## src/rtl/bus_pkg.sv

```systemverilog
// Shared bus-level definitions: terminal ID width, broadcast address and the
// destination-field extractor used by every terminal-side block.
package bus_pkg;

    localparam int ID_W = 8;
    localparam logic [ID_W-1:0] BROADCAST_ID = 8'hFF;
    localparam int MAX_PKT_W = 256;

    // Caller zero-extends its packet to MAX_PKT_W and passes the real width.
    function automatic logic [ID_W-1:0] dest_of(input logic [MAX_PKT_W-1:0] pkt,
                                                 input int pkt_w);
        return pkt[pkt_w-1 -: ID_W];
    endfunction

endpackage

```

## src/rtl/bus_term_src_fifo.sv

```systemverilog
// Per-terminal first-word-fall-through source queue. It filters self-addressed
// packets and keeps overflow and drop statistics.
module bus_term_src_fifo
    import bus_pkg::*;
#(
    parameter int              pckg_sz   = 16,
    parameter int              depth     = 8,
    parameter logic [ID_W-1:0] id        = '0,
    parameter logic [ID_W-1:0] broadcast = BROADCAST_ID
) (
    input  logic                       clk,
    input  logic                       reset,
    input  logic                       push,
    input  logic [pckg_sz-1:0]         D_in,
    input  logic                       pop,
    output logic                       pndng,
    output logic [pckg_sz-1:0]         D_pop,
    output logic                       full,
    output logic [$clog2(depth):0]     count,
    output logic                       ovf,
    output logic [7:0]                 drop_cnt
);

    localparam int PTR_W = $clog2(depth);
    localparam int CNT_W = PTR_W + 1;
    localparam logic [CNT_W-1:0] DEPTH_C = CNT_W'(depth);

    logic [pckg_sz-1:0] mem [depth];

    logic [PTR_W-1:0] rd_ptr_q, rd_ptr_d;
    logic [PTR_W-1:0] wr_ptr_q, wr_ptr_d;
    logic [CNT_W-1:0] count_q, count_d;
    logic             ovf_q, ovf_d;
    logic [7:0]       drop_cnt_q, drop_cnt_d;

    logic [MAX_PKT_W-1:0] pkt_ext;
    logic [ID_W-1:0]      dest;
    logic                 not_self;
    logic                 pop_a;
    logic                 push_a;

    always_comb begin
        // NOTE: every comb output gets a default first, so no path can infer a latch.
        pkt_ext                = '0;
        pkt_ext[pckg_sz-1:0]   = D_in;
        dest                   = dest_of(pkt_ext, pckg_sz);
        not_self               = (dest != id) || (dest == broadcast);

        pop_a  = pop && (count_q != '0);
        // A simultaneous accepted pop frees the slot, so a full queue can still take data.
        push_a = push && not_self && ((count_q < DEPTH_C) || pop_a);

        rd_ptr_d   = rd_ptr_q;
        wr_ptr_d   = wr_ptr_q;
        count_d    = count_q;
        ovf_d      = ovf_q;
        drop_cnt_d = drop_cnt_q;

        if (push_a) wr_ptr_d = wr_ptr_q + PTR_W'(1);
        if (pop_a)  rd_ptr_d = rd_ptr_q + PTR_W'(1);

        case ({push_a, pop_a})
            2'b10:   count_d = count_q + CNT_W'(1);
            2'b01:   count_d = count_q - CNT_W'(1);
            default: count_d = count_q;
        endcase

        if (push && !push_a) begin
            if (not_self) ovf_d = 1'b1;
            if (drop_cnt_q != 8'hFF) drop_cnt_d = drop_cnt_q + 8'd1;
        end
    end

    // NOTE: sequential state uses non-blocking assignments only.
    always_ff @(posedge clk or posedge reset) begin
        if (reset) begin
            rd_ptr_q   <= '0;
            wr_ptr_q   <= '0;
            count_q    <= '0;
            ovf_q      <= 1'b0;
            drop_cnt_q <= '0;
        end else begin
            rd_ptr_q   <= rd_ptr_d;
            wr_ptr_q   <= wr_ptr_d;
            count_q    <= count_d;
            ovf_q      <= ovf_d;
            drop_cnt_q <= drop_cnt_d;
        end
    end

    // NOTE: storage has no reset; count gates D_pop so stale contents never leak out.
    always_ff @(posedge clk) begin
        if (push_a) mem[wr_ptr_q] <= D_in;
    end

    assign pndng    = (count_q != '0);
    assign D_pop    = pndng ? mem[rd_ptr_q] : '0;
    assign full     = (count_q == DEPTH_C);
    assign count    = count_q;
    assign ovf      = ovf_q;
    assign drop_cnt = drop_cnt_q;

endmodule

```

## config.mk

```make
export PLATFORM = asap7
export DESIGN_NAME = bus_term_src_fifo
export DESIGN_NICKNAME = d
export VERILOG_FILES = /design/src/rtl/bus_pkg.sv /design/src/rtl/bus_term_src_fifo.sv
export SDC_FILE = /design/constraint.sdc
export NUM_CORES = 1
export LEC_CHECK = 0
export BUFFER_PORTS_ARGS = -buffer_cell BUFx2_ASAP7_75t_R
export CAP_MARGIN = 10
export CORE_UTILIZATION = 45
export CORNER = TC
export DETAILED_ROUTE_END_ITERATION = 7
export GPL_TIMING_DRIVEN = 0
export SETUP_SLACK_MARGIN = 50.0
export SKIP_CTS_REPAIR_TIMING = 1
export SYNTH_ARGS = -nofsm -noshare
export SYNTH_HDL_FRONTEND = slang
export SYNTH_SLANG_ARGS = --single-unit
```

## constraint.sdc

```tcl
# times in ps, capacitances in fF
create_clock -name clk -period 570 [get_ports clk]
set_input_delay 114 -clock clk [delete_from_list [all_inputs] [get_ports clk]]
set_output_delay 114 -clock clk [all_outputs]
set_load 3 [all_outputs]
```

==> results of run 1 <==
## registers in the layout, summed over array words and instances, names as in the netlist
name,flops
mem,128
ovf,1
count,4
rd_ptr_q,3
wr_ptr_q,3
drop_cnt,8
## worst min-delay path by stage
| stage | start | to | slack, ps | cells past startpoint |
|---|---|---|---|---|
| 5_1_grt | D_in[8] | mem[5][8] | 49 | 2 |
| 3_5_place_dp | ovf | ovf | 57 | 1 |
| 4_1_cts | D_in[8] | mem[4][8] | 52 | 2 |
| 6_report | D_in[8] | mem[4][8] | 54 | 2 |
| 2_1_floorplan | ovf | ovf | 54 | 1 |
| 3_3_place_gp | ovf | ovf | 56 | 1 |
## worst max-delay path: stages (launching register included)
cell         delay, ps
DFFASRHQNx1         55
BUFx2               27
BUFx2               35
BUFx2               50
NAND2x1             13
OA211x2             39
OR3x1               33
AND3x1              22
BUFx2               25
## metrics by stage
step	hold slack (ps)	cells	setup slack (ps)
floorplan	53.6	811	208
global placement	56.0	961	161
detailed placement	56.8	961	159
CTS	51.9	993	66.3
global route	49.3	993	54.5
finish	53.9	993	66.5
## synth_stat cells
library cell / instances
AND2x2: 6
AND3x1: 20
AND3x2: 2
AND4x1: 4
AND4x2: 3
AO21x1: 131
AOI21x1: 2
AOI22x1: 1
BUFx2: 41
BUFx3: 9
BUFx4f: 5
BUFx6f: 3
DFFASRHQNx1: 19
DFFHQNx1: 128
FAx1: 1
INVx1: 88
NAND2x1: 68
NOR2x1: 134
OA211x2: 64
OA21x2: 5
OAI21x1: 6
OR2x2: 1
OR3x1: 34
OR4x1: 7
OR5x1: 1
TIEHIx1: 1
XNOR2x2: 9
## power by group through the flow
| stage | clock, mW | sequential [mW] | combinational [mW] |
|---|---|---|---|
| after global routing | 0.381 | 0.739 | 0.897 |
| final | 0.370 | 0.730 | 0.857 |
| after detailed placement | 0 | 0.741 | 0.854 |
| after global placement | 0 | 0.738 | 0.847 |
| after floorplan | 0 | 0.726 | 0.711 |
| after CTS | 0.371 | 0.730 | 0.858 |
## kinds of logic (layout without fill, tap and decap cells)
group,Yosys count,count (layout),share of synthesized area
other,1,19,0.000437
adders and majority gates,1,1,0.00204
AOI/OAI and AO/OA,209,209,0.205
and+or+nand+nor,280,280,0.248
buffers and inverters,146,220,0.0863
DFF,147,147,0.444
xor gates and xnor gates,9,9,0.0144
## metal layers
layer | routed length, um | global-route usage | share of wire
M6 | 0 | 0 | 0
M3 | 1120 | 0.194 | 0.49
M4 | 169 | 0.0170 | 0.074
M2 | 918 | 0.233 | 0.40
M7 | 0 | 0 | 0
M5 | 67 | 0.0276 | 0.029
## area by class of cell
class                      instances  share of cell area
tap                              108              0.0275
inverter                          88              0.0336
clock buffer                      23              0.0502
sequential                       147               0.389
timing repair buffer              42              0.0267
buffer                            58              0.0419
multi-input combinational        499               0.410
clock inverter                     9              0.0146
tie                               19             0.00725
==> results.txt, run 1 <==
Least-Margin Pin Slew -> 161 ps
VDD IR-drop max -> 0.00378 V
power share of the clock group -> 0.189
register share of total power -> 0.373
crit-path max FO -> 10
H-tree depth -> 4
syn_area_per_cell -> 0.126 um^2
Worst EP required -> 456 ps
cts bufs inserted -> 17
drt first pass iters -> 4
worst-skew pair later-pin latency -> 86 ps
final hold violations -> 0
share of Yosys cell area claimed by the top area cell type -> 0.373
r2r setup slk -> 262 ps
Register Area -> 44.5 um^2
sequential fraction of the synthesis area -> 0.444
cell area after layout -> 115 um^2
Max Cap Viol -> 0
GRT Util Overall -> 0.0970
CP Launch Type -> flip-flop
Netlist cell types -> 27
min Tclk post-route -> 504 ps
routed wire length -> 2270 um
Worst Setup EP -> D_pop[2]
first-pass GRT wire length -> 3450 um
DRC -> 0
clock transition at the registers of the reported paths -> 17 ps
Critical Path End Type -> output port
internal power -> 1.28 mW
ant diodes -> 0
clock sinks -> 147
share of layout cells above drive strength 1 -> 0.251
nets@finish -> 893
RSZ-0062 raised after global routing -> no
Initial Utilization -> 0.463
reg2reg end -> count[2]
DR vias/cell -> 7.29
Worst Path Arrival -> 390 ps
max-slew violations -> 0
Filler cells -> 1136
worst r2r src -> count[0]
Setup-failing EPs final -> 0
Die X -> 16.9 um
placement-stage cell area -> 107 um^2
Core Region -> 217 um^2
Mapped Area -> 100 um^2
worst setup path category -> reg2out
# IOs -> 51
clk buf depth -> 2
Routed Antenna Nets -> 0
Die H -> 16.9 um
Slew headroom -> 0.496
Lkg Pwr -> 89.4 nW
multi-input gate area in the final layout -> 47.0 um^2
number of core rows -> 54
Root Buffer -> BUFx4
total grt overflow -> 0
Fmax -> 1990 MHz
synthesized instance count -> 793
wire length per cell -> 2.29 um
vias in the first global route -> 6396
utilization after layout -> 0.529
Worst Reg2Reg Path Length in Cells -> 7
Power Total -> 1.96 mW
outcome -> completed
period utilisation layout -> 0.883
Logic pwr share -> 0.438
Synth area leaders -> DFFHQNx1 37%, NOR2x1 12%, AO21x1 11%
cell taking the most area after synthesis -> DFFHQNx1
Area growth syn-to-layout -> 14.4%
Clock Skews -> 6.11 ps
HP Class -> in2reg
DP HPWL -> 1680 um
PwrDens -> 17100 nW/um^2
I/O Buffers -> 42
Die Area -> 286 um^2
Yosys warnings -> 1
crit path from -> rd_ptr_q[0]
via count -> 7237
Sw Share -> 0.348
CTS tree -> built
DRT iter0 DRCs -> 182
setup TNS -> 0 ps
GPL Wtd Cong -> 0.563
Yosys reg bits -> 147
Net Sw Power -> 0.681 mW
commonest non-fill, non-tap cells in the layout -> 134 x NOR2x1, 131 x AO21x1, 128 x DFFHQNx1
most common cell after layout, fill and taps aside -> NOR2x1
largest net degree at the start of global routing -> 20
Power figures use the tool's default switching activity.
==> inputs of run 2 (changes only) <==
Settings changed: ABC_AREA set to 1.
==> run 2 against run 1 <==
Effect of this change:
- power up 14%
- critical path type unchanged
- sequential share of layout area fell by 6.2 points
- largest cell class unchanged
- flip-flop and latch count unchanged
- largest power group unchanged
==> results.txt, run 2 <==
DR WL M3 -> 1290 um (was 1120 um)
worst-skew pair later-pin latency -> 85 ps (was 86 ps)
setup TNS -> 0 ps (unchanged)
H-tree depth -> 4 (unchanged)
Worst Path Arrival -> 375 ps (was 390 ps)
outcome -> completed (unchanged)
Root Buffer -> BUFx4 (unchanged)
async set-reset flop share out of synthesis -> 0.129 (unchanged)
CTS tree -> built (unchanged)
WL M2 -> 1200 um (was 918 um)
commonest non-fill, non-tap cells in the layout -> 217 x AO21x1, 167 x NAND2x1, 128 x DFFHQNx1 (was 134 x NOR2x1, 131 x AO21x1, 128 x DFFHQNx1)
most frequent cell after synthesis -> AO21x1 (was NOR2x1)
GPL Wtd Cong -> 0.561 (was 0.563)
synthesized instance count -> 906 (was 793)
Die X -> 18.5 um (was 16.9 um)
wire length per cell -> 2.43 um (was 2.29 um)
vias in the first global route -> 7304 (was 6396)
Power Total -> 2.23 mW (was 1.96 mW)
GRT Util Overall -> 0.0959 (was 0.0970)
commonest cells in the netlist -> 217 x AO21x1, 168 x NAND2x1, 128 x DFFHQNx1, 101 x NAND2x2, 44 x BUFx2 (was 134 x NOR2x1, 131 x AO21x1, 128 x DFFHQNx1, 88 x INVx1, 68 x NAND2x1)
Filler cells -> 1512 (was 1136)
largest reg by FF count -> mem (unchanged)
share of layout cells above drive strength 1 -> 0.318 (was 0.251)
via count -> 7882 (was 7237)
min Tclk post-route -> 489 ps (was 504 ps)
clk buf depth -> 2 (unchanged)
Die H -> 18.5 um (was 16.9 um)
Die Area -> 343 um^2 (was 286 um^2)
cts bufs inserted -> 17 (unchanged)
drt first pass iters -> 4 (unchanged)
ant diodes -> 0 (unchanged)
DRT iter0 DRCs -> 144 (was 182)
largest net degree at the start of global routing -> 20 (unchanged)
Slew headroom -> 0.443 (was 0.496)
Critical Path End Type -> output port (unchanged)
Lkg Pwr -> 115 nW (was 89.4 nW)
CP Launch Type -> flip-flop (unchanged)
Netlist cell types -> 26 (was 27)
DRC -> 0 (unchanged)
Fmax -> 2050 MHz (was 1990 MHz)
Register Area -> 44.5 um^2 (unchanged)
RSZ-0062 raised after global routing -> no (unchanged)
Largest register FFs -> 128 (unchanged)
period utilisation layout -> 0.858 (was 0.883)
crit-path max FO -> 10 (unchanged)
utilization after layout -> 0.511 (was 0.529)
cell taking the most area after synthesis -> DFFHQNx1 (unchanged)
Synth area leaders -> DFFHQNx1 30%, AO21x1 15%, NAND2x2 12% (was DFFHQNx1 37%, NOR2x1 12%, AO21x1 11%)
clock transition at the registers of the reported paths -> 16 ps (was 17 ps)
Area growth syn-to-layout -> 11.0% (was 14.4%)
Yosys reg bits -> 147 (unchanged)
Setup-failing EPs final -> 0 (unchanged)
DP HPWL -> 1950 um (was 1680 um)
multi-input gate area in the final layout -> 67.6 um^2 (was 47.0 um^2)
Least-Margin Pin Slew -> 178 ps (was 161 ps)
PwrDens -> 16400 nW/um^2 (was 17100 nW/um^2)
Top FF cell, synth -> DFFHQNx1 (unchanged)
I/O Buffers -> 34 (was 42)
routed length on M4 -> 163 um (was 169 um)
Initial Utilization -> 0.460 (was 0.463)
first-pass GRT wire length -> 4030 um (was 3450 um)
Clock Skews -> 5.75 ps (was 6.11 ps)
routed wire length -> 2700 um (was 2270 um)
most common cell after layout, fill and taps aside -> AO21x1 (was NOR2x1)
Max Cap Viol -> 0 (unchanged)
DR vias/cell -> 7.10 (was 7.29)
max-slew violations -> 0 (unchanged)
Yosys warnings -> 1 (unchanged)
clock sinks -> 147 (unchanged)
share of Yosys cell area claimed by the top area cell type -> 0.304 (was 0.373)
# IOs -> 51 (unchanged)
syn_area_per_cell -> 0.135 um^2 (was 0.126 um^2)
worst setup path category -> reg2out (unchanged)
nets@finish -> 998 (was 893)
Worst EP required -> 456 ps (about the same)
number of core rows -> 60 (was 54)
HP Class -> in2reg (unchanged)
VDD IR-drop max -> 0.00638 V (was 0.00378 V)
Mapped Area -> 123 um^2 (was 100 um^2)
Core Region -> 267 um^2 (was 217 um^2)
Routed Antenna Nets -> 0 (unchanged)
total grt overflow -> 0 (unchanged)
sequential fraction of the synthesis area -> 0.363 (was 0.444)
final hold violations -> 0 (unchanged)
r2r setup slk -> 241 ps (was 262 ps)
## run 2: critical path: stages, from the launching register on
cell         delay [ps]
DFFASRHQNx1          79
INVx1                39
BUFx2                44
AO21x1               29
AO21x1               23
NAND2x1              17
OAI21x1              13
NOR2x1               16
BUFx2                26
## run 2: layout make-up
| type | count | share of cell area |
|---|---|---|
| timing repair buffer | 34 | 0.0182 |
| clock buffer | 27 | 0.0454 |
| multi-input combinational | 658 | 0.496 |
| inverter | 25 | 0.00803 |
| tap | 120 | 0.0257 |
| sequential | 147 | 0.327 |
| clock inverter | 5 | 0.00353 |
| buffer | 75 | 0.0698 |
| tie | 19 | 0.00610 |
## run 2: stage by stage
step / hold slack (ps) / area, um^2 / std cells / worst slack (ps)
4_1_cts: 50.0 / 136 / 1110 / 64.1
3_5_place_dp: 56.8 / 130 / 1078 / 158
2_1_floorplan: 53.7 / 124 / 924 / 197
5_1_grt: 48.8 / 136 / 1110 / 63.7
3_3_place_gp: 56.6 / 130 / 1078 / 157
6_report: 51.6 / 136 / 1110 / 81.1
## run 2: worst paths after layout
path | start | endpoint | cells after the start
setup / recovery | rd_ptr_q[1] | D_pop[6] | 8
hold / removal | D_in[11] | mem[5][11] | 3
setup reg to reg | count[3] | mem[4][9] | 9
hold reg to reg | ovf | ovf | 1
max in group asynchronous | reset | wr_ptr_q[2] | 2
min in group asynchronous | reset | count[0] | 2
## run 2: per-layer routing
layer,up-vias,part of all wire,GRT usage
M2,4433,0.45,0.241
M1,3077,-,-
M5,0,0.014,0.0171
M4,35,0.060,0.0183
M6,0,0,0
M7,-,0,0
M3,337,0.48,0.190
## run 2: cells by family after synthesis
logic type,synth area share
compound gates,0.234
xor+xnor,0.0183
fa+ha+maj,0.00166
buf+inv,0.0864
flops,0.363
other cells,0.000356
simple gates,0.297
## run 2: report_power, final
| part | internal (mW) | switching, mW | leakage (nW) | total [mW] |
|---|---|---|---|---|
| sequential | 0.593 | 0.0924 | 32.8 | 0.686 |
| combinational | 0.557 | 0.623 | 71.9 | 1.18 |
| clock | 0.234 | 0.131 | 10.0 | 0.365 |
| total | 1.38 | 0.846 | 115 | 2.23 |
==> inputs of run 3 (changes only) <==
Settings changed: RECOVER_POWER set to 25.
==> run 3 against run 2 <==
Effect of this change:
- final cell count stayed put
- clock power hardly changed
- power is 0.43% lower
- cell area is 0.66% lower
==> results.txt, run 3 (same netlist as run 2, synthesis figures left out) <==
nets@finish -> 998 (unchanged)
number of core rows -> 60 (unchanged)
Least-Margin Pin Slew -> 176 ps (was 178 ps)
clk buf depth -> 2 (unchanged)
PwrDens -> 16400 nW/um^2 (about the same)
Register Area -> 44.5 um^2 (unchanged)
worst-skew pair later-pin latency -> 85 ps (about the same)
Worst EP required -> 456 ps (about the same)
GRT Util Overall -> 0.0959 (unchanged)
Lkg Pwr -> 113 nW (was 115 nW)
largest net degree at the start of global routing -> 20 (unchanged)
Root Buffer -> BUFx4 (unchanged)
min Tclk post-route -> 491 ps (was 489 ps)
GPL Wtd Cong -> 0.561 (unchanged)
Slew headroom -> 0.450 (was 0.443)
Net Sw Power -> 0.844 mW (was 0.846 mW)
CP top delay family -> buffers and inverters (unchanged)
power share of the clock group -> 0.165 (was 0.164)
CP Launch Type -> flip-flop (unchanged)
Sw Share -> 0.380 (was 0.379)
via count -> 7968 (was 7882)
vias in the first global route -> 7304 (unchanged)
drt first pass iters -> 4 (unchanged)
placement-stage cell area -> 130 um^2 (unchanged)
internal power -> 1.38 mW (about the same)
crit-path max FO -> 10 (unchanged)
H-tree depth -> 4 (unchanged)
Power Total -> 2.22 mW (was 2.23 mW)
period utilisation layout -> 0.861 (was 0.858)
Area growth syn-to-layout -> 10.3% (was 11.0%)
clock transition at the registers of the reported paths -> 17 ps (was 16 ps)
r2r setup slk -> 175 ps (was 241 ps)
share of layout cells above drive strength 1 -> 0.315 (was 0.318)
DP Worst Slack -> 158 ps (unchanged)
Routed Antenna Nets -> 0 (unchanged)
routed wire length -> 2710 um (was 2700 um)
total grt overflow -> 0 (unchanged)
largest reg by FF count -> mem (unchanged)
# IOs -> 51 (unchanged)
ant diodes -> 0 (unchanged)
multi-input gate area in the final layout -> 67.3 um^2 (was 67.6 um^2)
DP HPWL -> 1950 um (unchanged)
setup TNS -> 0 ps (unchanged)
Max Cap Viol -> 0 (unchanged)
crit path cell chain -> INVx1 > BUFx2 > AO21x1 > AO21x1 > NAND2x1 > OAI21x1 > NOR2x1 > BUFx2 (unchanged)
Worst path max stage delay -> 79 ps (about the same)
DRC -> 0 (unchanged)
wire length per cell -> 2.44 um (was 2.43 um)
Clock Skews -> 5.74 ps (was 5.75 ps)
Die H -> 18.5 um (unchanged)
slowest stage cell, crit path -> DFFASRHQNx1 (unchanged)
outcome -> completed (unchanged)
Core Region -> 267 um^2 (unchanged)
utilization after layout -> 0.507 (was 0.511)
register share of total power -> 0.308 (was 0.307)
Die X -> 18.5 um (unchanged)
first-pass GRT wire length -> 4030 um (unchanged)
clock sinks -> 147 (unchanged)
Initial Utilization -> 0.460 (unchanged)
RSZ-0062 raised after global routing -> no (unchanged)
final hold violations -> 0 (unchanged)
most common cell after layout, fill and taps aside -> AO21x1 (unchanged)
worst setup path category -> reg2out (unchanged)
commonest non-fill, non-tap cells in the layout -> 217 x AO21x1, 168 x NAND2x1, 128 x DFFHQNx1 (was 217 x AO21x1, 167 x NAND2x1, 128 x DFFHQNx1)
DR vias/cell -> 7.18 (was 7.10)
HP Class -> in2reg (unchanged)
Worst Path Arrival -> 377 ps (was 375 ps)
CTS tree -> built (unchanged)
Filler cells -> 1518 (was 1512)
VDD IR-drop max -> 0.00637 V (was 0.00638 V)
Logic pwr share -> 0.527 (was 0.529)
DRT iter0 DRCs -> 100 (was 144)
Die Area -> 343 um^2 (unchanged)
cell area after layout -> 135 um^2 (was 136 um^2)
Setup-failing EPs final -> 0 (unchanged)
Critical Path End Type -> output port (unchanged)
Largest register FFs -> 128 (unchanged)
CP Buf/Inv Count -> 3 (unchanged)
max-slew violations -> 0 (unchanged)
Fmax -> 2040 MHz (was 2050 MHz)
Setup WS post-layout -> 79.3 ps (was 81.1 ps)
cts bufs inserted -> 17 (unchanged)
I/O Buffers -> 34 (unchanged)
[run 3: area by class of cell]
class,count,area share
Tap cell,120,0.0259
Clock buffer,27,0.0457
Timing Repair Buffer,34,0.0183
Sequential cell,147,0.329
Buffer,75,0.0657
Clock inverter,5,0.00356
Tie cell,19,0.00614
Multi-Input combinational cell,658,0.498
Inverter,25,0.00808
[run 3: worst paths after layout]
path,startpoint,to,cells after the start
min in group asynchronous,reset,count[0],2
worst min register to register,ovf,ovf,1
max in group asynchronous,reset,wr_ptr_q[1],2
worst min-delay path,D_in[11],mem[5][11],3
worst max register to register,count[3],mem[4][9],9
worst max-delay path,rd_ptr_q[1],D_pop[5],8
[run 3: stage by stage]
step	hold WS, ps	std cells
after floorplan	53.7	924
after global placement	56.6	1078
after detailed placement	56.8	1078
after CTS	50.0	1110
after global routing	48.8	1110
final	50.8	1110
[run 3: per-layer routing]
metal  wire [um]  up-vias  share of wire  GRT usage
M2          1210     4487           0.45      0.241
M3          1290      369           0.48      0.190
M5            36        0          0.013     0.0171
M7             0        -              0          0
M6             0        0              0          0
M1             -     3077              -          -
M4           175       35          0.065     0.0183
[run 3: worst min-delay path, stage by stage]
cell,delay (ps)
BUFx12f,16
NAND2x2,13
NAND2x2,7
[run 3: power groups by stage]
stage | registers, mW | logic, mW | clock network, mW
2_1_floorplan | 0.684 | 1.01 | 0
3_3_place_gp | 0.696 | 1.18 | 0
3_5_place_dp | 0.698 | 1.18 | 0
4_1_cts | 0.686 | 1.18 | 0.368
5_1_grt | 0.694 | 1.22 | 0.377
6_report | 0.685 | 1.17 | 0.366
